This design was run with modified .lib files in place of the original ASAP7 PDK's. Gate delays, capacitances and power were changed (see the excerpt below), so these are not the results of the original ASAP7. The PDK's .lef, .gds and wire RC files are unchanged.

`src/rtl/fw_loader.sv`:
```
`default_nettype none
// ============================================================================
// Module   : fw_loader
// Brief    : UART firmware bootloader writing a checksummed image into the
//            instruction ROM; holds the core in reset until the load is valid.
//            Optional macro FW_LOADER_RELOAD_EN allows reloading from DONE.
// Revision : 1.0 - initial release
// ============================================================================
module fw_loader #(
    parameter int CLK_DIV = 868,
    parameter int ADDR_W  = 8
) (
    input  logic              clk,
    input  logic              reset,
    input  logic              rx,
    output logic              rom_we,
    output logic [ADDR_W-1:0] rom_addr,
    output logic [31:0]       rom_wdata,
    output logic              core_reset,
    output logic              busy,
    output logic              error
);
    localparam int               ROM_WORDS = 1 << ADDR_W;
    localparam int               CNT_W     = $clog2(CLK_DIV);
    localparam logic [CNT_W-1:0] DIV_M1    = CNT_W'(CLK_DIV - 1);
    localparam logic [CNT_W-1:0] HALF_M1   = CNT_W'(CLK_DIV / 2 - 1);
    localparam logic [8:0]       WORDS_9   = 9'(ROM_WORDS);
    localparam logic [7:0]       SYNC_BYTE = 8'hA5;

    localparam logic [1:0] RX_IDLE  = 2'd0;
    localparam logic [1:0] RX_START = 2'd1;
    localparam logic [1:0] RX_DATA  = 2'd2;
    localparam logic [1:0] RX_STOP  = 2'd3;

    localparam logic [2:0] ST_IDLE = 3'd0;
    localparam logic [2:0] ST_LEN  = 3'd1;
    localparam logic [2:0] ST_DATA = 3'd2;
    localparam logic [2:0] ST_CSUM = 3'd3;
    localparam logic [2:0] ST_DONE = 3'd4;

    logic             rx_meta_q, rx_sync_q, rx_prev_q;
    logic [1:0]       rx_state_q, rx_state_d;
    logic [CNT_W-1:0] cnt_q, cnt_d;
    logic [2:0]       bit_q, bit_d;
    logic [7:0]       shift_q, shift_d;
    logic             byte_valid_q, byte_valid_d;
    logic             frame_err_q, frame_err_d;

    logic [2:0]        state_q, state_d;
    logic              rom_we_q, rom_we_d;
    logic [ADDR_W-1:0] addr_q, addr_d;
    logic [ADDR_W-1:0] len_q, len_d;
    logic [31:0]       word_q, word_d;
    logic [1:0]        lane_q, lane_d;
    logic [7:0]        csum_q, csum_d;
    logic              core_reset_q, core_reset_d;
    logic              error_q, error_d;

    logic sync_hit, len_ok, last_byte;

    // ---------------- UART receiver ----------------
    always_ff @(posedge clk or negedge reset) begin
        if (!reset) begin
            rx_meta_q    <= 1'b1;
            rx_sync_q    <= 1'b1;
            rx_prev_q    <= 1'b1;
            rx_state_q   <= RX_IDLE;
            cnt_q        <= '0;
            bit_q        <= '0;
            shift_q      <= '0;
            byte_valid_q <= 1'b0;
            frame_err_q  <= 1'b0;
        end else begin
            rx_meta_q    <= rx;
            rx_sync_q    <= rx_meta_q;
            rx_prev_q    <= rx_sync_q;
            rx_state_q   <= rx_state_d;
            cnt_q        <= cnt_d;
            bit_q        <= bit_d;
            shift_q      <= shift_d;
            byte_valid_q <= byte_valid_d;
            frame_err_q  <= frame_err_d;
        end
    end

    always_comb begin
        rx_state_d   = rx_state_q;
        cnt_d        = cnt_q + 1'b1;
        bit_d        = bit_q;
        shift_d      = shift_q;
        byte_valid_d = 1'b0;
        frame_err_d  = 1'b0;
        case (rx_state_q)
            RX_IDLE: begin
                cnt_d = '0;
                if (rx_prev_q && !rx_sync_q) rx_state_d = RX_START;
            end
            RX_START: if (cnt_q == HALF_M1) begin
                cnt_d      = '0;
                bit_d      = '0;
                rx_state_d = rx_sync_q ? RX_IDLE : RX_DATA;
            end
            RX_DATA: if (cnt_q == DIV_M1) begin
                cnt_d   = '0;
                shift_d = {rx_sync_q, shift_q[7:1]};
                bit_d   = bit_q + 1'b1;
                if (bit_q == 3'd7) rx_state_d = RX_STOP;
            end
            RX_STOP: if (cnt_q == DIV_M1) begin
                // Re-arm right at the stop sample so back-to-back bytes are caught
                cnt_d        = '0;
                rx_state_d   = RX_IDLE;
                byte_valid_d = rx_sync_q;
                frame_err_d  = !rx_sync_q;
            end
            default: rx_state_d = RX_IDLE;
        endcase
    end

    // ---------------- Frame FSM ----------------
    assign sync_hit  = byte_valid_q && (shift_q == SYNC_BYTE);
    assign len_ok    = {1'b0, shift_q} < WORDS_9;
    assign last_byte = (lane_q == 2'd3) && (addr_q == len_q);

    always_ff @(posedge clk or negedge reset) begin
        if (!reset) state_q <= ST_IDLE;
        else        state_q <= state_d;
    end

    always_comb begin
        state_d = state_q;
        case (state_q)
            ST_IDLE: if (sync_hit) state_d = ST_LEN;
            ST_LEN: begin
                if (frame_err_q)       state_d = ST_IDLE;
                else if (byte_valid_q) state_d = len_ok ? ST_DATA : ST_IDLE;
            end
            ST_DATA: begin
                if (frame_err_q)                    state_d = ST_IDLE;
                else if (byte_valid_q && last_byte) state_d = ST_CSUM;
            end
            ST_CSUM: begin
                if (frame_err_q)       state_d = ST_IDLE;
                else if (byte_valid_q) state_d = (shift_q == csum_q) ? ST_DONE : ST_IDLE;
            end
            ST_DONE: begin
`ifdef FW_LOADER_RELOAD_EN
                if (sync_hit) state_d = ST_LEN;
`endif
            end
            default: state_d = ST_IDLE;
        endcase
    end

    always_comb begin
        rom_we_d     = 1'b0;
        addr_d       = addr_q;
        len_d        = len_q;
        word_d       = word_q;
        lane_d       = lane_q;
        csum_d       = csum_q;
        core_reset_d = core_reset_q;
        error_d      = error_q;
        // Advance after each write, but never beyond the last word of the image
        if (rom_we_q && (addr_q != len_q)) addr_d = addr_q + 1'b1;
        case (state_q)
            ST_IDLE: if (sync_hit) begin
                error_d = 1'b0;
                addr_d  = '0;
                csum_d  = '0;
                lane_d  = '0;
            end
            ST_LEN: begin
                if (frame_err_q) error_d = 1'b1;
                else if (byte_valid_q) begin
                    len_d = shift_q[ADDR_W-1:0];
                    if (!len_ok) error_d = 1'b1;
                end
            end
            ST_DATA: begin
                if (frame_err_q) error_d = 1'b1;
                else if (byte_valid_q) begin
                    word_d[8*lane_q +: 8] = shift_q;
                    csum_d                = csum_q ^ shift_q;
                    lane_d                = lane_q + 1'b1;
                    rom_we_d              = (lane_q == 2'd3);
                end
            end
            ST_CSUM: begin
                if (frame_err_q) error_d = 1'b1;
                else if (byte_valid_q) begin
                    if (shift_q == csum_q) core_reset_d = 1'b0;
                    else                   error_d      = 1'b1;
                end
            end
            ST_DONE: begin
`ifdef FW_LOADER_RELOAD_EN
                if (sync_hit) begin
                    core_reset_d = 1'b1;
                    error_d      = 1'b0;
                    addr_d       = '0;
                    csum_d       = '0;
                    lane_d       = '0;
                end
`endif
            end
            default: ;
        endcase
    end

    always_ff @(posedge clk or negedge reset) begin
        if (!reset) begin
            rom_we_q     <= 1'b0;
            addr_q       <= '0;
            len_q        <= '0;
            word_q       <= '0;
            lane_q       <= '0;
            csum_q       <= '0;
            core_reset_q <= 1'b1;
            error_q      <= 1'b0;
        end else begin
            rom_we_q     <= rom_we_d;
            addr_q       <= addr_d;
            len_q        <= len_d;
            word_q       <= word_d;
            lane_q       <= lane_d;
            csum_q       <= csum_d;
            core_reset_q <= core_reset_d;
            error_q      <= error_d;
        end
    end

    assign rom_we     = rom_we_q;
    assign rom_addr   = addr_q;
    assign rom_wdata  = word_q;
    assign core_reset = core_reset_q;
    assign error      = error_q;
    assign busy       = (state_q != ST_IDLE) && (state_q != ST_DONE);

endmodule
`default_nettype wire

```
`config.mk`:
```
export PLATFORM = asap7
export DESIGN_NAME = fw_loader
export DESIGN_NICKNAME = d
export VERILOG_FILES = /design/src/rtl/fw_loader.sv
export SDC_FILE = /design/constraint.sdc
export NUM_CORES = 1
export LEC_CHECK = 0
export BC_NLDM_LIB_FILES = /design/modified/asap7sc7p5t_AO_RVT_FF_nldm_211120.lib /design/modified/asap7sc7p5t_INVBUF_RVT_FF_nldm_220122.lib /design/modified/asap7sc7p5t_OA_RVT_FF_nldm_211120.lib /design/modified/asap7sc7p5t_SIMPLE_RVT_FF_nldm_211120.lib /design/modified/asap7sc7p5t_SEQ_RVT_FF_nldm_220123.lib
export BUFFER_PORTS_ARGS = -buffer_cell BUFx2_ASAP7_75t_R
export CORE_AREA = 1 1 14.3 10.6
export CORNER = BC
export CTS_CLUSTER_DIAMETER = 10
export CTS_CLUSTER_SIZE = 28
export DETAILED_ROUTE_END_ITERATION = 8
export DIE_AREA = 0 0 15.3 11.6
export MAX_ROUTING_LAYER = M5
export PLACE_DENSITY = 0.84
export SLEW_MARGIN = 20
export SYNTH_ARGS = -nofsm -noshare
export SYNTH_HDL_FRONTEND = slang
export SYNTH_SLANG_ARGS = --single-unit
```
`constraint.sdc`:
```
# times in ps, capacitances in fF
create_clock -name clk -period 330 [get_ports clk]
set_clock_uncertainty 5 [all_clocks]
set_input_delay 33 -clock clk [delete_from_list [all_inputs] [get_ports clk]]
set_output_delay 33 -clock clk [all_outputs]
set_load 2 [all_outputs]
```
`asap7_excerpts/config.mk`:
```
# Excerpt of asap7/config.mk
# A value set with ?= is a default, which the design's own settings replace.
export DONT_USE_CELLS          = *x1p*_ASAP7* *xp*_ASAP7*
export DONT_USE_CELLS          += SDF* ICG*
export IO_PLACER_H             ?= M4
export IO_PLACER_V             ?= M5
export MIN_ROUTING_LAYER       ?= M2
export MIN_CLK_ROUTING_LAYER   ?= M4
export MAX_ROUTING_LAYER       ?= M7
```
`asap7_excerpts/tech.lef`:
```
# Excerpt of asap7/lef/asap7_tech_1x_201209.lef
LAYER M2
  TYPE ROUTING ;
  DIRECTION HORIZONTAL ;
  WIDTH 0.018 ;
  PITCH 0.045 0.036 ;
END M2
LAYER M3
  TYPE ROUTING ;
  DIRECTION VERTICAL ;
  PITCH 0.036 ;
  WIDTH 0.018 ;
END M3
LAYER M4
  TYPE ROUTING ;
  DIRECTION HORIZONTAL ;
  PITCH 0.048 ;
  WIDTH 0.024 ;
END M4
LAYER M5
  TYPE ROUTING ;
  DIRECTION VERTICAL ;
  PITCH 0.048 ;
  WIDTH 0.024 ;
END M5
LAYER M6
  TYPE ROUTING ;
  DIRECTION HORIZONTAL ;
  PITCH 0.064 ;
  WIDTH 0.032 ;
END M6
LAYER M7
  TYPE ROUTING ;
  DIRECTION VERTICAL ;
  PITCH 0.064 ;
  WIDTH 0.032 ;
  TYPE ROUTING ;
  DIRECTION VERTICAL ;
END M7
# Excerpt of asap7/lef/asap7sc7p5t_28_R_1x_220121a.lef
SITE asap7sc7p5t
  CLASS CORE ;
  SIZE 0.054 BY 0.270 ;
END asap7sc7p5t
```
`asap7_excerpts/setRC.tcl`:
```
# Excerpt of asap7/setRC.tcl
# Resistance in kohm and capacitance in fF, per um of wire. Final timing uses extracted values instead.
set_layer_rc -layer M2 -resistance 4.62311E-02 -capacitance 1.84542E-01
set_layer_rc -layer M3 -resistance 3.63251E-02 -capacitance 1.53955E-01
set_layer_rc -layer M4 -resistance 2.03083E-02 -capacitance 1.89434E-01
set_layer_rc -layer M5 -resistance 1.93005E-02 -capacitance 1.71593E-01
set_layer_rc -layer M6 -resistance 1.18619E-02 -capacitance 1.76146E-01
set_layer_rc -layer M7 -resistance 1.25311E-02 -capacitance 1.47030E-01
set_wire_rc -signal -resistance 3.23151E-02 -capacitance 1.73323E-01
set_wire_rc -clock -resistance 5.13971E-02 -capacitance 1.44549E-01
```
`asap7_excerpts/modified/cells.lib`:
```
/* Modified .lib (not the original ASAP7 values) */
/* An excerpt, not the whole library; the values are the modified ones that the flow read. It holds,
   for a selection of cell families, the type with the most total area after synthesis (run 1). It
   also covers part of the worst setup path after synthesis (run 1). Some of that path's arcs have
   their delay table, with only the index points near the path's slews and loads. The other tables
   are samples, cut to their first index points. Units and nominal conditions, the same in each
   file, are given once. Other cells, attributes and tables are omitted. */
/* /design/modified/asap7sc7p5t_AO_RVT_FF_nldm_211120.lib (modified) */
library (asap7sc7p5t_AO_RVT_FF_nldm_211120) {
  delay_model : table_lookup;
  capacitive_load_unit (1,ff);
  leakage_power_unit : "1pW";
  time_unit : "1ps";
  voltage_unit : "1V";
  nom_voltage : 0.77;
  lu_table_template (delay_template_7x7_x1) {
    variable_1 : input_net_transition;
    variable_2 : total_output_net_capacitance;
  }
  cell (AO221x1_ASAP7_75t_R) {
    area : 0.1458;
    leakage_power () {
      value : 77.6341;
    }
    pin (Y) {
      direction : output;
      function : "(A1 * A2) + (B1 * B2) + (C)";
      max_capacitance : 46.08;
      timing () {
        related_pin : "A1";
        timing_sense : positive_unate;
        timing_type : combinational;
        cell_rise (delay_template_7x7_x1) {
          index_1 ("5, 10");
          index_2 ("0.72, 1.44");
          values ( \
            "11.9372, 13.4692", \
            "12.7399, 14.2738" \
          );
        }
      }
    }
    pin (A1) {
      direction : input;
      capacitance : 0.582082;
    }
    pin (A2) {
      direction : input;
      capacitance : 0.544135;
    }
    pin (B1) {
      direction : input;
      capacitance : 0.633183;
    }
    pin (B2) {
      direction : input;
      capacitance : 0.59672;
    }
    pin (C) {
      direction : input;
      capacitance : 0.593197;
    }
  }
}
/* /design/modified/asap7sc7p5t_INVBUF_RVT_FF_nldm_220122.lib (modified) */
library (asap7sc7p5t_INVBUF_RVT_FF_nldm_211120) {
  lu_table_template (delay_template_7x7_x1) {
    variable_1 : input_net_transition;
    variable_2 : total_output_net_capacitance;
  }
  cell (BUFx3_ASAP7_75t_R) {
    area : 0.08748;
    pin (Y) {
      direction : output;
      function : "A";
      max_capacitance : 92.16;
      timing () {
        related_pin : "A";
        timing_sense : positive_unate;
        timing_type : combinational;
        cell_rise (delay_template_7x7_x1) {
          index_1 ("5, 10, 20");
          index_2 ("2.88, 5.76, 11.52, 23.04");
          values ( \
            "7.29889, 8.89268, 11.8158, 17.4712", \
            "8.12768, 9.71542, 12.6343, 18.2905", \
            "9.62225, 11.2169, 14.1122, 19.7702" \
          );
        }
      }
    }
    pin (A) {
      direction : input;
      capacitance : 0.804475;
    }
  }
  cell (BUFx6f_ASAP7_75t_R) {
    area : 0.1458;
    leakage_power () {
      value : 229.618;
    }
    pin (Y) {
      direction : output;
      function : "A";
      max_capacitance : 184.32;
    }
    pin (A) {
      direction : input;
      capacitance : 1.54647;
    }
  }
  cell (INVx1_ASAP7_75t_R) {
    area : 0.04374;
    leakage_power () {
      value : 22.5052;
    }
    pin (Y) {
      direction : output;
      function : "!A";
      max_capacitance : 46.08;
    }
    pin (A) {
      direction : input;
      capacitance : 0.704227;
    }
  }
  cell (INVx2_ASAP7_75t_R) {
    area : 0.05832;
    pin (Y) {
      direction : output;
      function : "!A";
      max_capacitance : 92.16;
      timing () {
        related_pin : "A";
        timing_sense : negative_unate;
        timing_type : combinational;
        cell_rise (delay_template_7x7_x1) {
          index_1 ("20, 40");
          index_2 ("2.88, 5.76, 11.52");
          values ( \
            "7.65877, 10.7705, 15.9589", \
            "10.1667, 14.3889, 20.6335" \
          );
        }
      }
    }
    pin (A) {
      direction : input;
      capacitance : 1.36006;
    }
  }
}
/* /design/modified/asap7sc7p5t_OA_RVT_FF_nldm_211120.lib (modified) */
library (asap7sc7p5t_OA_RVT_FF_nldm_211120) {
  lu_table_template (delay_template_7x7_x1) {
    variable_1 : input_net_transition;
    variable_2 : total_output_net_capacitance;
  }
  power_lut_template (power_template_7x7_x1) {
    variable_1 : input_transition_time;
    variable_2 : total_output_net_capacitance;
  }
  cell (OA21x2_ASAP7_75t_R) {
    area : 0.10206;
    leakage_power () {
      value : 93.5305;
    }
    pin (Y) {
      direction : output;
      function : "(A1 * B) + (A2 * B)";
      max_capacitance : 92.16;
      timing () {
        related_pin : "A2";
        timing_sense : positive_unate;
        timing_type : combinational;
        cell_rise (delay_template_7x7_x1) {
          index_1 ("5, 10");
          index_2 ("1.44, 2.88");
          values ( \
            "11.715, 13.6703", \
            "12.7763, 14.7313" \
          );
        }
      }
      internal_power () {
        related_pin : "B";
        when : "(!A1 * A2)";
        rise_power (power_template_7x7_x1) {
          index_1 ("5, 10");
          index_2 ("1.44, 2.88");
          values ( \
            "0.333861, 0.349311", \
            "0.324789, 0.339214" \
          );
        }
      }
    }
    pin (A1) {
      direction : input;
      capacitance : 0.649275;
    }
    pin (A2) {
      direction : input;
      capacitance : 0.680915;
    }
    pin (B) {
      direction : input;
      capacitance : 0.668137;
    }
  }
}
/* /design/modified/asap7sc7p5t_SIMPLE_RVT_FF_nldm_211120.lib (modified) */
library (asap7sc7p5t_SIMPLE_RVT_FF_nldm_250407) {
  lu_table_template (delay_template_7x7) {
    variable_1 : input_net_transition;
    variable_2 : total_output_net_capacitance;
  }
  power_lut_template (power_template_7x7) {
    variable_1 : input_transition_time;
    variable_2 : total_output_net_capacitance;
  }
  cell (AND3x1_ASAP7_75t_R) {
    area : 0.08748;
    cell_leakage_power : 51.5858;
    leakage_power () {
      value : 51.5858;
    }
    pin (Y) {
      direction : output;
      function : "(A * B * C)";
      max_capacitance : 46.08;
      timing () {
        related_pin : "C";
        timing_sense : positive_unate;
        timing_type : combinational;
        cell_rise (delay_template_7x7) {
          index_1 ("10, 20");
          index_2 ("0.72, 1.44, 2.88");
          values ( \
            "12.4628, 14.283, 17.4012", \
            "13.3018, 15.1281, 18.2547" \
          );
        }
      }
    }
    pin (A) {
      direction : input;
      capacitance : 0.757854;
    }
    pin (B) {
      direction : input;
      capacitance : 0.710439;
    }
    pin (C) {
      direction : input;
      capacitance : 0.748684;
    }
  }
  cell (NAND2x1_ASAP7_75t_R) {
    area : 0.08748;
    cell_leakage_power : 68.6414;
    leakage_power () {
      value : 68.6414;
    }
    pin (Y) {
      direction : output;
      function : "(!A) + (!B)";
      max_capacitance : 46.08;
      timing () {
        related_pin : "A";
        timing_sense : negative_unate;
        timing_type : combinational;
        cell_rise (delay_template_7x7) {
          index_1 ("5, 10");
          index_2 ("0.72, 1.44, 2.88");
          values ( \
            "6.7468, 8.48876, 11.8749", \
            "8.17276, 9.92513, 13.3343" \
          );
        }
      }
      internal_power () {
        related_pin : "B";
        rise_power (power_template_7x7) {
          index_1 ("5, 10, 20");
          index_2 ("0.72, 1.44, 2.88");
          values ( \
            "0.349639, 0.382269, 0.412124", \
            "0.318892, 0.347201, 0.380129", \
            "0.308021, 0.324957, 0.347678" \
          );
        }
      }
    }
    pin (A) {
      direction : input;
      capacitance : 1.13293;
    }
    pin (B) {
      direction : input;
      capacitance : 1.13458;
    }
  }
  cell (NOR2x1_ASAP7_75t_R) {
    area : 0.08748;
    cell_leakage_power : 51.3776;
    leakage_power () {
      value : 51.3776;
    }
    pin (Y) {
      direction : output;
      function : "(!A * !B)";
      max_capacitance : 46.08;
      timing () {
        related_pin : "A";
        timing_sense : negative_unate;
        timing_type : combinational;
        cell_rise (delay_template_7x7) {
          index_1 ("5, 10");
          index_2 ("0.72, 1.44");
          values ( \
            "4.59917, 5.87965", \
            "5.42528, 6.74663" \
          );
        }
      }
    }
    pin (A) {
      direction : input;
      capacitance : 1.31822;
    }
    pin (B) {
      direction : input;
      capacitance : 1.33607;
    }
  }
  cell (OR3x1_ASAP7_75t_R) {
    area : 0.08748;
    cell_leakage_power : 47.3244;
    leakage_power () {
      value : 47.3244;
    }
    pin (Y) {
      direction : output;
      function : "(A) + (B) + (C)";
      max_capacitance : 46.08;
      timing () {
        related_pin : "A";
        timing_sense : positive_unate;
        timing_type : combinational;
        cell_rise (delay_template_7x7) {
          index_1 ("5, 10, 20");
          index_2 ("0.72, 1.44");
          values ( \
            "5.5919, 6.75702", \
            "6.37963, 7.54622", \
            "7.45562, 8.63901" \
          );
        }
      }
    }
    pin (A) {
      direction : input;
      capacitance : 0.692917;
    }
    pin (B) {
      direction : input;
      capacitance : 0.649978;
    }
    pin (C) {
      direction : input;
      capacitance : 0.685044;
    }
  }
  cell (TIEHIx1_ASAP7_75t_R) {
    area : 0.04374;
    cell_leakage_power : 0.968628;
    leakage_power () {
      value : 0.968628;
    }
    pin (H) {
      direction : output;
      function : "1";
    }
  }
  cell (XNOR2x2_ASAP7_75t_R) {
    area : 0.16038;
    cell_leakage_power : 137.385;
    leakage_power () {
      value : 137.385;
    }
    pin (Y) {
      direction : output;
      function : "(A * B) + (!A * !B)";
      max_capacitance : 92.16;
      timing () {
        related_pin : "A";
        timing_sense : non_unate;
        timing_type : combinational;
        cell_rise (delay_template_7x7) {
          index_1 ("5, 10");
          index_2 ("1.44, 2.88");
          values ( \
            "13.0632, 14.4917", \
            "13.7911, 15.223" \
          );
        }
      }
    }
    pin (A) {
      direction : input;
      capacitance : 1.158;
    }
    pin (B) {
      direction : input;
      capacitance : 1.08534;
    }
  }
}
/* /design/modified/asap7sc7p5t_SEQ_RVT_FF_nldm_220123.lib (modified) */
library (asap7sc7p5t_SEQ_RVT_FF_nldm_220123) {
  lu_table_template (delay_template_7x7) {
    variable_1 : input_net_transition;
    variable_2 : total_output_net_capacitance;
  }
  power_lut_template (passive_power_template_7x1) {
    variable_1 : input_transition_time;
  }
  cell (DFFASRHQNx1_ASAP7_75t_R) {
    area : 0.37908;
    leakage_power () {
      value : 230.712;
    }
    pin (QN) {
      direction : output;
      function : "IQN";
      max_capacitance : 46.08;
      timing () {
        related_pin : "CLK";
        timing_sense : non_unate;
        timing_type : rising_edge;
        cell_fall (delay_template_7x7) {
          index_1 ("5, 10, 20");
          index_2 ("5.76, 11.52, 23.04");
          values ( \
            "53.0065, 67.6102, 93.6789", \
            "54.4494, 69.0525, 95.0989", \
            "57.0862, 71.6868, 97.728" \
          );
        }
      }
    }
    pin (CLK) {
      direction : input;
      capacitance : 0.689318;
      internal_power () {
        when : "(!D * !RESETN * !SETN * !QN)";
        rise_power (passive_power_template_7x1) {
          index_1 ("5, 10");
          values ( \
            "0.50844, 0.501083" \
          );
        }
      }
    }
    pin (D) {
      direction : input;
      capacitance : 0.854098;
    }
    pin (RESETN) {
      direction : input;
      capacitance : 1.09999;
    }
    pin (SETN) {
      direction : input;
      capacitance : 1.59531;
    }
    ff (IQN,IQNN) {
      clear : "!SETN";
      clocked_on : "CLK";
      next_state : "!D";
      preset : "!RESETN";
    }
  }
}
```
The following results are with the modified .lib, not the original.
== Word-level counts from Yosys, hierarchy flattened ==
Index checks and enable logic that the tools add are counted.
Word-level totals
  flip-flop bits (word level): 92
  bits of input ports: 3
  output and inout port bits: 44
  logic and storage cells: 128
Cells by class
  add/sub/neg operators: 5
  equal/unequal tests: 29
  shift-type cells: 2
  mux-type cells: 47
  bitwise gates (word level): 3
  reduce and logical (&&, ||, !) cells: 24
Operators by type and width (count)
  two-way mux 8 bit: 6
  negator 5 -> 34 bit: 1
  variable shift 8 x 34 -> 32 bit (first input constant): 1
  indexed part select 8 x 34 -> 32 bit: 1
  bitwise mux 32 bit: 1
  two-way mux 3 bit: 10
  one-hot mux 10 bit (3 select lines): 1
  two-way mux 10 bit: 2
  two-way mux 2 bit: 9
  equality test 8 bit: 2
  inequality test 2 bit (second input constant): 8
  one-hot mux 8 bit (2 select lines): 1
  inequality test 3 bit (second input constant): 5
  one-hot mux 3 bit (5 select lines): 1
  AND reduction 5 bit: 3
  two-way mux 1 bit: 12
  adder 10 x 1 -> 10 bit (second input constant): 1
  equality test 10 bit (second input constant): 1
  equality test 10 x 9 -> 1 bit (second input constant): 1
  AND reduction 3 bit: 3
  adder 8 x 1 -> 8 bit (second input constant): 1
  equality test 8 bit (second input constant): 1
  inequality test 8 bit: 1
  one-hot mux 2 bit (4 select lines): 1
  23 further kinds: 36

== Depth between registers and ports, before layout ==
Gate-level depths: netlist (run 1).
  depth after elaboration: 6
  gate-level depth with buffers: 8
  depth with buffers taken out: 5

== Worst setup path before layout (run 1) ==
OpenSTA, ideal clock, no wires.
  path type: register to register
  start point: register byte_valid_q
  end point: register word_q[10], in the netlist rom_wdata[10]
  library setup time: 13.7 ps
  arrival time: 131.8 ps
  data required time: 311.3 ps
  slack: 179.5 ps
  stages on the path, launching flop included: 7
  buffers on the path: 2
  clock period less this slack: 150.5 ps
  path through: DFFASRHQNx1 INVx2 AND5x2 AND3x1 BUFx3 BUFx6f OA21x2
Between the ends
  longest elaborated chain between the ends: 1
RTL lines
  from (decl): RTL line 46  | logic byte_valid_q, byte_valid_d;
  from (signal assigned): RTL line 81  | byte_valid_q <= byte_valid_d;
  AND reduction 3 bit (no line)
  to (signal assigned): RTL line 225  | word_q <= word_d;
  to (decl): RTL line 53  | logic [31:0] word_q, word_d;
Every way passes these cells.
A chain may end at the register's enable or synchronous reset.

== Worst setup path in the final report (run 1) ==
  start point: register state_q[1]
  end point: register word_q[9], in the netlist rom_wdata[9]
Between the ends
  longest elaborated chain between the ends: 2
RTL lines
  from (decl): RTL line 49  | logic [2:0] state_q, state_d;
  from (signal assigned): RTL line 127  | else state_q <= state_d;
  equality test 3 x 2 -> 1 bit: RTL line 166  | case (state_q)
  AND reduction 3 bit (no line)
Every way passes these cells.

== Cells and area after synthesis (run 1), for the excerpt's cell types ==
Instances and area
  DFFASRHQNx1: count 92, area 34.875 um^2
  OA21x2: count 52, area 5.307 um^2
  NAND2x1: count 60, area 5.249 um^2
  INVx1: count 74, area 3.237 um^2
  AND3x1: count 24, area 2.100 um^2
  XNOR2x2: count 11, area 1.764 um^2
  BUFx6f: count 9, area 1.312 um^2
  OR3x1: count 14, area 1.225 um^2
  AO221x1: count 7, area 1.021 um^2
  BUFx3: count 7, area 0.612 um^2
  NOR2x1: count 4, area 0.350 um^2
  INVx2: count 1, area 0.058 um^2
  TIEHIx1: count 1, area 0.044 um^2
  types not in the excerpt (27): count 107, area 12.276 um^2
  total: count 463, area 69.430 um^2

== Slew, load and delay along the worst setup path after synthesis (run 1) ==
OpenSTA, ideal clock, no wires.
Launch
  path type: register to register
  launch clock arrival: 0.0 ps
Arc by arc
  DFFASRHQNx1: timing arc CLK to QN, edge in and out rise to fall, input slew 0.0 ps, fanout 8, load capacitance 5.81 fF, arc delay 51.7 ps
  INVx2: timing arc A to Y, edge in and out fall to rise, input slew 38.3 ps, fanout 4, load capacitance 3.92 fF, arc delay 11.4 ps
  AND5x2: timing arc C to Y, edge in and out rise to rise, input slew 14.0 ps, fanout 7, load capacitance 5.14 fF, arc delay 24.6 ps
  AND3x1: timing arc C to Y, edge in and out rise to rise, input slew 16.1 ps, fanout 1, load capacitance 0.80 fF, arc delay 13.2 ps
  BUFx3: timing arc A to Y, edge in and out rise to rise, input slew 6.8 ps, fanout 8, load capacitance 9.48 fF, arc delay 11.1 ps
  BUFx6f: timing arc A to Y, edge in and out rise to rise, input slew 12.1 ps, fanout 10, load capacitance 7.28 fF, arc delay 8.7 ps
  OA21x2: timing arc A2 to Y, edge in and out rise to rise, input slew 5.9 ps, fanout 1, load capacitance 0.85 fF, arc delay 11.1 ps
At the end point
  arrival time: 131.8 ps
  data required time: 311.3 ps
  slack: 179.5 ps

The following results are with the modified .lib, not the original.
==> results of run 1 <==
## routing by layer
layer  track usage (%)  vias up
M5                2.15        0
M3                16.4      331
M4                2.45       35
M6                   -        0
M1                   -     1659
M7                   -        -
M2                21.8     2503
## power by group
group / switching [mW] / total (mW) / internal [mW]
Combinational: 0.0296 / 0.0359 / 0.00628
Clock: 0.169 / 0.279 / 0.111
Sequential: 0.00311 / 0.357 / 0.354
## cell families after synthesis
| group | synth area share (%) |
|---|---|
| buf+inv | 9.47 |
| flops | 50.2 |
| other cells | 0.0630 |
| xor+xnor | 4.41 |
| simple gates | 21.1 |
| compound gates | 14.8 |
## worst max-delay path by stage
stage                            start       endpoint  depth (start not counted)
after floorplan           byte_valid_q  rom_wdata[10]                          6
after global placement      state_q[1]  rom_wdata[12]                          4
after detailed placement    state_q[1]  rom_wdata[12]                          4
after CTS                   state_q[1]  rom_wdata[12]                          4
after global routing        state_q[1]   rom_wdata[9]                          4
final                       state_q[1]   rom_wdata[9]                          4
## cells in the final DEF (no fill, tap or decap), types with 8 or more instances in the layout
| cell type | count |
|---|---|
| DFFASRHQNx1 | 92 |
| TIEHIx1 | 92 |
| INVx1 | 74 |
| NAND2x1 | 60 |
| OA21x2 | 52 |
| BUFx2 | 47 |
| AND3x1 | 24 |
| AND2x2 | 15 |
| OR3x1 | 14 |
| XNOR2x2 | 11 |
| OR5x1 | 9 |
| AO21x1 | 9 |
| BUFx4 | 9 |
| OAI21x1 | 8 |
| OR2x2 | 8 |
## sequential cells by signal, indices dropped and copies added, names as in the netlist, 2 cells and up
name        count
rom_wdata      32
cnt_q          10
csum_q          8
len_q           8
rom_addr        8
shift_q         8
bit_q           3
state_q         3
lane_q          2
rx_state_q      2
## through the flow
| step | power (mW) | cell area, µm² | util [%] | hold slack [ps] |
|---|---|---|---|---|
| 2_1_floorplan | 0.389 | 73.4 | - | 3.76 |
| 3_3_place_gp | 0.401 | 75.7 | 60.5 | 22.9 |
| 3_5_place_dp | 0.401 | 75.7 | 60.5 | 23.4 |
| 4_1_cts | 0.673 | 77.0 | 61.6 | 1.11 |
| 5_1_grt | 0.687 | 77.0 | 61.6 | 0.267 |
| 6_report | 0.672 | 77.0 | 61.6 | 1.37 |
## critical path, stage by stage (launching register included)
cell	delay (ps)
DFFASRHQNx1	64
INVx4	11
AND5x2	30
AND3x1	44
OA21x2	21
## layout make-up
cell class / instances / area [µm²] / share of cell area, %
inverters: 76 / 3.38 / 4.39
repair buffers: 48 / 3.51 / 4.56
clock inverters: 5 / 0.321 / 0.417
multi-input cells: 265 / 27.9 / 36.3
clock buffers: 9 / 0.919 / 1.19
well taps: 70 / 2.04 / 2.65
flip-flops and latches: 92 / 34.9 / 45.3
tie cells: 92 / 4.02 / 5.23
## what timing repair did
action                                 CTS  global route
hold buffers                             1             0
gates resized for setup                  0             0
endpoints found under the hold margin    1             0
==> impl_metrics.csv, run 1 <==
group,metric,value,unit
worst_setup_path,reg2reg_from,"state_q[1]",
placement,place_ws,141,ps
timing,finalHoldViolations,0,
timing,fin_crit,195,ps
worst_hold_path,hold-path-cell-count,2,
final_layout,fin_nets,587,
final_layout,areaGrowthSynthToFinish,10.9,%
drt,maxUsedRoutingLayer,"M5",
drt,drt_first_pass_iters,4,
global_route,first_global_vias,4102,
clocking,numClockSinks,92,
drt,postRouteWirelength,1.23,mm
synthesis,synth_seq_cells,92,
die,boundaryPins,47,
worst_setup_path,path_max_fanout,17,
clocking,htree_levels,3,
die,die_area,177,µm²
global_route,grtUsageTotal,11.3,%
synthesis,synth.cell_area,69.4,µm²
synthesis,ys_seq_area_share,50.2,%
drt,drtAntennaViolNets,0,
final_layout,layout-drive-gt1-share,30.0,%
synthesis,synth_top_area_share,50.2,%
synthesis,syn_area_per_cell,0.150,µm²
synthesis,yosys_most_used_dff,"DFFASRHQNx1",
worst_setup_path,crit_type,"flip-flop to flip-flop",
drt,drc,0,
placement,placedCellCount,642,
clocking,clock_path_buffers,2,
synthesis,synth.area.top_cells,"DFFASRHQNx1, OA21x2, NAND2x1",
die,initial_core_util,55.5,%
clocking,cts_setup_buffers,0,
timing,fmax,5140,MHz
pwr,p_leak,35.2,nW
synthesis,synth_commonest_cells,"DFFASRHQNx1, INVx1, NAND2x1, OA21x2, AND3x1",
worst_setup_path,r2r_slack,135,ps
timing,grt_setup_unrepaired,"no",
final_layout,layout.cells.non_filler,657,
drt,vias,4528,
timing,report.final.slew_viol_count,0,
pwr,power_density,8730,nW/µm²
global_route,grt_max_degree,52,
drt,m3WireLength,589,µm
global_route,grt_pass1_wl,1.98,mm
run_status,status,"complete, no violations",
clocking,tritoncts,"done",
placement,port_buffers,46,
worst_hold_path,hold_path_startpoint,"rx",
worst_setup_path,worstPathRequired,339,ps
worst_setup_path,reg2reg_to,"rom_wdata[9]",
synthesis,yosysWarnings,1,
worst_setup_path,cp_data_arrival_time,204,ps
run,maxCapViolations,0,
synthesis,yosysMostFrequentCell,"DFFASRHQNx1",
synthesis,yosysUniqueCellTypes,40,
placement,place_congestion,0.601,
clocking,numCtsBuffers,9,
final_layout,diodes,0,
synthesis,async_flop_share,100,%
worst_hold_path,hp-class,"input pin to flip-flop",
worst_setup_path,endpoint_kind,"flip-flop",
die,core.rowCount,35,
worst_hold_path,min_to,"rx_meta_q",
worst_setup_path,ff2ff_path_depth,4,
timing,fin_crit_sh,59.0,%
timing,setup_violations,0,
pwr,irDropWorstVdd,0.00384,V
drt,wl_m4,148,µm
synthesis,syn_inst,463,
final_layout,fill_cells,598,
timing,worst_pin_slew,154,ps
clocking,cts_root_buffer,"BUFx4",
die,core,125,µm²
drt,drt-wirelength-per-cell,1.87,µm
placement,dp_hpwl,895,µm
clocking,clk_pin_slew,13,ps
timing,slew-limit-headroom,51.8,%
timing,fin_setup_tns,0,ps
worst_setup_path,cp-start-kind,"flip-flop",
drt,wl_m2,463,µm
timing,finalWorstSetupSlack,135,ps
drt,vias_per_cell,6.89,
global_route,globalRouteOverflowTotal,0,
synthesis,synth_largest_area_cell,"DFFASRHQNx1",
clocking,clkLatencyLatePin,28,ps
die,die_y,11.6,µm
drt,drt_iter0_markers,111,
die,die_x,15.3,µm
Power figures use the tool's default switching activity.
==> run 2, diff against run 1 <==
--- a/config.mk
+++ b/config.mk
@@ -7,14 +7,14 @@
 export LEC_CHECK = 0
 export BC_NLDM_LIB_FILES = /design/modified/asap7sc7p5t_AO_RVT_FF_nldm_211120.lib /design/modified/asap7sc7p5t_INVBUF_RVT_FF_nldm_220122.lib /design/modified/asap7sc7p5t_OA_RVT_FF_nldm_211120.lib /design/modified/asap7sc7p5t_SIMPLE_RVT_FF_nldm_211120.lib /design/modified/asap7sc7p5t_SEQ_RVT_FF_nldm_220123.lib
 export BUFFER_PORTS_ARGS = -buffer_cell BUFx2_ASAP7_75t_R
-export CORE_AREA = 1 1 14.3 10.6
+export CORE_AREA = 1 1 14.7 10.8
 export CORNER = BC
 export CTS_CLUSTER_DIAMETER = 10
 export CTS_CLUSTER_SIZE = 28
 export DETAILED_ROUTE_END_ITERATION = 8
-export DIE_AREA = 0 0 15.3 11.6
+export DIE_AREA = 0 0 15.7 11.8
 export MAX_ROUTING_LAYER = M5
-export PLACE_DENSITY = 0.84
+export PLACE_DENSITY = 0.83
 export SLEW_MARGIN = 20
 export SYNTH_ARGS = -nofsm -noshare
 export SYNTH_HDL_FRONTEND = slang
==> constraint.sdc (replaced) <==
# times in ps, capacitances in fF
create_clock -name clk -period 160 [get_ports clk]
set_clock_uncertainty 5 [all_clocks]
set_input_delay 16 -clock clk [delete_from_list [all_inputs] [get_ports clk]]
set_output_delay 16 -clock clk [all_outputs]
set_load 2 [all_outputs]
The following results are with the modified .lib, not the original.
==> impl_metrics.csv, run 2 (synthesis results as in run 1) <==
group,metric,value,unit
drt,wl_m4,139,µm
drt,drc,0,
clocking,numClockSinks,92,
placement,port_buffers,46,
worst_setup_path,cp-start-kind,"flip-flop",
final_layout,fill_cells,668,
timing,fin_crit,154,ps
worst_setup_path,worstPathRequired,170,ps
final_layout,layout-drive-gt1-share,34.6,%
clocking,clkLatencyLatePin,29,ps
clocking,numCtsBuffers,9,
drt,wl_m2,440,µm
final_layout,areaGrowthSynthToFinish,17.0,%
die,die_y,11.8,µm
worst_hold_path,hold_path_startpoint,"rx",
drt,drt-wirelength-per-cell,1.81,µm
pwr,p_leak,39.7,nW
worst_setup_path,reg2reg_to,"rom_wdata[4]",
drt,vias,4700,
drt,drt_first_pass_iters,3,
pwr,irDropWorstVdd,0.00666,V
timing,finalHoldViolations,0,
drt,drtAntennaViolNets,0,
worst_setup_path,crit_type,"flip-flop to flip-flop",
drt,vias_per_cell,6.71,
global_route,grt_pass1_wl,2.04,mm
final_layout,mostFrequentLayoutCells,"DFFASRHQNx1, TIEHIx1, INVx1",
die,die_x,15.7,µm
worst_setup_path,reg2reg_from,"state_q[2]",
final_layout,fin_nets,626,
global_route,grtUsageTotal,11.2,%
pwr,switching_share,30.8,%
die,core,133,µm²
pwr,seqPwrFrac,49.3,%
worst_setup_path,path_max_fanout,16,
clocking,cts_setup_buffers,0,
die,die_area,185,µm²
timing,report.final.slew_viol_count,0,
final_layout,largest_reg_flops,32,
run,maxCapViolations,0,
final_layout,diodes,0,
drt,m3WireLength,648,µm
clocking,cts_root_buffer,"BUFx4",
worst_hold_path,hold-path-cell-count,5,
global_route,globalRouteOverflowTotal,0,
worst_hold_path,hp-class,"input pin to flip-flop",
worst_setup_path,cpLargestDelayFamily,"simple AND/OR/NAND/NOR gates",
die,core.rowCount,36,
pwr,p_int,1.03,mW
worst_setup_path,cp_data_arrival_time,164,ps
worst_setup_path,r2r_slack,6,ps
pwr,p_sw,0.459,mW
clocking,clock_path_buffers,2,
worst_setup_path,ff2ff_path_depth,6,
clocking,tritoncts,"done",
die,initial_core_util,52.3,%
die,boundaryPins,47,
worst_setup_path,critical_path.max_stage_delay,51,ps
timing,worst_pin_slew,55.7,ps
timing,fin_setup_tns,0,ps
clocking,clk_pin_slew,16,ps
timing,slew-limit-headroom,82.6,%
worst_setup_path,path_cells,"NAND2x2 > OR4x2 > OR3x1 > BUFx3 > NAND2x1 > OA21x2",
run_status,status,"complete, no violations",
placement,dp_hpwl,943,µm
pwr,p_clk_share,44.7,%
placement,place_congestion,0.675,
worst_setup_path,endpoint_kind,"flip-flop",
clocking,post_cts_resized,0,
timing,fin_crit_sh,96.0,%
clocking,htree_levels,3,
drt,postRouteWirelength,1.27,mm
timing,fmax,6510,MHz
final_layout,utilization,61.2,%
timing,grt_setup_unrepaired,"no",
timing,setup_violations,0,
global_route,first_global_vias,4291,
worst_setup_path,path_buf_inv,1,
worst_hold_path,min_to,"rx_meta_q",
pwr,power_density,18300,nW/µm²
worst_setup_path,slowest_stage,"DFFASRHQNx1",
global_route,grt_max_degree,30,
drt,drt_iter0_markers,144,
pwr,comb_power_share,6.0,%
==> run 2: cell count changes in the layout (fill, tap and decap cells not counted) <==
cell,before,now
BUFx2,47,54
BUFx3,1,32
BUFx4,9,10
BUFx6f,0,1
CKINVDCx5p33,0,1
CKINVDCx6p67,0,1
INVx2,4,2
INVx3,2,1
INVx4,1,2
INVx5,0,1
==> run 2: repair_timing <==
action | CTS | global route
hold endpoints to repair | 28 | 0
hold buffers | 8 | 0
endpoints found under the setup margin | 0 | 0
==> run 2: worst max-delay path by stage <==
| stage | to | slack (ps) | from | cells after the start |
|---|---|---|---|---|
| 2_1_floorplan | rom_wdata[10] | 10 | byte_valid_q | 6 |
| 3_3_place_gp | rom_addr[7] | 12 | rom_addr[5] | 5 |
| 3_5_place_dp | rom_addr[7] | 10 | rom_addr[5] | 5 |
| 4_1_cts | rom_addr[7] | 9 | rom_addr[5] | 5 |
| 5_1_grt | cnt_q[3] | 4 | cnt_q[2] | 5 |
| 6_report | rom_wdata[4] | 6 | state_q[2] | 6 |
==> run 2: layout make-up <==
| type | instances | area [µm²] | area share, % |
|---|---|---|---|
| clock buffers | 10 | 1.02 | 1.26 |
| clock inverters | 6 | 0.991 | 1.22 |
| inverters | 76 | 3.38 | 4.17 |
| multi-input cells | 265 | 27.9 | 34.4 |
| flip-flops and latches | 92 | 34.9 | 42.9 |
| well taps | 72 | 2.10 | 2.59 |
| tie cells | 92 | 4.02 | 4.96 |
| repair buffers | 87 | 6.88 | 8.47 |
==> run 2: worst min-delay path: cells and delay by family <==
kind,cells,cell delay (ps)
buf+inv,5,31
==> run 2: power by group through the flow <==
stage	logic, mW	registers (mW)	clock network, mW
after floorplan	0.0514	0.752	0
after global placement	0.0816	0.753	0
after detailed placement	0.0826	0.753	0
after CTS	0.0891	0.734	0.668
after global routing	0.0948	0.733	0.692
final	0.0899	0.734	0.665
==> run 2: through the flow <==
step	instance area, µm²	hold WS (ps)	power [mW]	setup WS (ps)	cells
finish	81.2	0.265	1.49	6.46	700
global route	81.2	0.368	1.52	4.43	700
CTS	81.2	0.725	1.49	9.31	700
detailed placement	78.6	8.03	0.835	10.1	676
global placement	78.6	7.99	0.834	12.4	676
floorplan	73.4	-13.2	0.803	9.53	554
==> run 2: routing by layer <==
layer  GRT usage, %  up-vias  share of wire [%]
M1                -     1741                  -
M2             19.8     2611                 35
M3             17.6      304                 51
M4             2.02       44                 11
M5             2.62        0                3.2
M6                -        0                  0
M7                -        -                  0
==> run 3, diff against run 2 <==
==> constraint.sdc (replaced) <==
# times in ps, capacitances in fF
create_clock -name clk -period 160 [get_ports clk]
set_clock_uncertainty 5 [all_clocks]
set_input_delay 32 -clock clk [delete_from_list [all_inputs] [get_ports clk]]
set_output_delay 32 -clock clk [all_outputs]
set_load 2 [all_outputs]
The following results are with the modified .lib, not the original.
==> impl_metrics.csv, run 3 (synthesis results as in run 1) <==
group,metric,value,unit
run_status,status,"complete, no violations",
final_layout,diodes,0,
timing,fin_crit,153,ps
timing,fmax,6530,MHz
worst_setup_path,crit_type,"flip-flop to flip-flop",
timing,finalHoldViolations,0,
die,die_area,185,µm²
pwr,p_leak,39.5,nW
drt,vias,4628,
placement,place_ws,10.1,ps
clocking,numCtsBuffers,9,
clocking,post_cts_resized,0,
drt,drt_iter0_markers,157,
timing,grt_setup_unrepaired,"no",
die,initial_core_util,52.3,%
global_route,grtUsageTotal,11.1,%
drt,drc,0,
global_route,first_global_vias,4291,
global_route,grt_pass1_wl,2.03,mm
worst_setup_path,startpoint,"state_q[2]",
clocking,clock_path_buffers,2,
global_route,grt_max_degree,30,
timing,setup_violations,0,
worst_setup_path,reg2reg_from,"state_q[2]",
final_layout,areaGrowthSynthToFinish,16.4,%
die,boundaryPins,47,
worst_setup_path,endpoint_kind,"flip-flop",
clocking,clkLatencyLatePin,29,ps
worst_setup_path,worstPathRequired,170,ps
placement,dp_hpwl,943,µm
timing,holdWs,3.81,ps
drt,drtAntennaViolNets,0,
pwr,irDropWorstVdd,0.00665,V
run,maxCapViolations,0,
timing,fin_crit_sh,95.7,%
die,die_y,11.8,µm
worst_hold_path,hp-class,"input pin to flip-flop",
clocking,clk_pin_slew,16,ps
timing,slew-limit-headroom,82.9,%
clocking,numClockSinks,92,
worst_setup_path,cp_data_arrival_time,163,ps
final_layout,largest_reg_flops,32,
timing,finalWorstSetupSlack,6.84,ps
die,die_x,15.7,µm
die,core.rowCount,36,
final_layout,fin_nets,621,
placement,place_congestion,0.675,
worst_hold_path,hold_path_startpoint,"rx",
drt,drt_first_pass_iters,3,
clocking,htree_levels,3,
drt,postRouteWirelength,1.24,mm
timing,worst_pin_slew,54.7,ps
worst_setup_path,path_max_fanout,16,
worst_setup_path,cp-start-kind,"flip-flop",
drt,drt-wirelength-per-cell,1.79,µm
final_layout,mostFrequentLayoutCells,"DFFASRHQNx1, TIEHIx1, INVx1",
pwr,power_density,18400,nW/µm²
final_layout,layout-drive-gt1-share,34.0,%
global_route,globalRouteOverflowTotal,0,
drt,vias_per_cell,6.66,
die,core,133,µm²
placement,port_buffers,46,
clocking,cts_root_buffer,"BUFx4",
timing,report.final.slew_viol_count,0,
timing,fin_setup_tns,0,ps
clocking,tritoncts,"done",
==> run 3: critical path, cell delays in order (launching register included) <==
cell and delay [ps]:
DFFASRHQNx1 51, NAND2x2 10, OR4x2 22, OR3x1 13
BUFx3 11, NAND2x1 9, OA21x2 13
==> run 3: repair_timing <==
| item | CTS | global route |
|---|---|---|
| setup buffers | 0 | 0 |
| hold endpoints to repair | 10 | 0 |
| hold buffers | 3 | 0 |
==> run 3: final cells by class <==
class | count | area (µm²)
fill | 672 | 51.9
sequential | 92 | 34.9
multi-input combinational | 265 | 27.9
timing repair buffer | 82 | 6.52
tie | 92 | 4.02
inverter | 76 | 3.38
tap | 72 | 2.10
clock buffer | 10 | 1.02
clock inverter | 6 | 0.991
==> run 3: report_power, final <==
part / switching, mW / internal, mW / total (mW)
registers: 0.00393 / 0.730 / 0.733
logic: 0.0647 / 0.0208 / 0.0855
clock network: 0.390 / 0.276 / 0.666
total: 0.458 / 1.03 / 1.49
==> run 3: final timing paths <==
check | end | slack [ps] | cells past startpoint
max | rom_wdata[4] | 7 | 6
min | rx_meta_q | 4 | 3
max reg2reg | rom_wdata[4] | 7 | 6
min reg2reg | rx_sync_q | 23 | 1
max in group asynchronous | rom_wdata[7] | 104 | 3
min in group asynchronous | core_reset | 5 | 2
==> run 3: through the flow <==
stage / power, mW / instance area, µm² / cells / utilization (%)
2_1_floorplan: 0.803 / 73.4 / 554 / -
3_3_place_gp: 0.834 / 78.6 / 676 / 59.2
3_5_place_dp: 0.835 / 78.6 / 676 / 59.2
4_1_cts: 1.49 / 80.8 / 695 / 60.9
5_1_grt: 1.52 / 80.8 / 695 / 60.9
6_report: 1.49 / 80.8 / 695 / 60.9
==> run 3: metal layers <==
layer / vias up / part of all wire (%) / global-route usage, % / wire length (µm)
M1: 1731 / - / - / -
M2: 2580 / 35 / 19.3 / 432
M3: 273 / 51 / 17.5 / 636
M4: 44 / 10 / 2.02 / 130
M5: 0 / 3.3 / 2.62 / 41
M6: 0 / 0 / - / 0
M7: - / 0 / - / 0
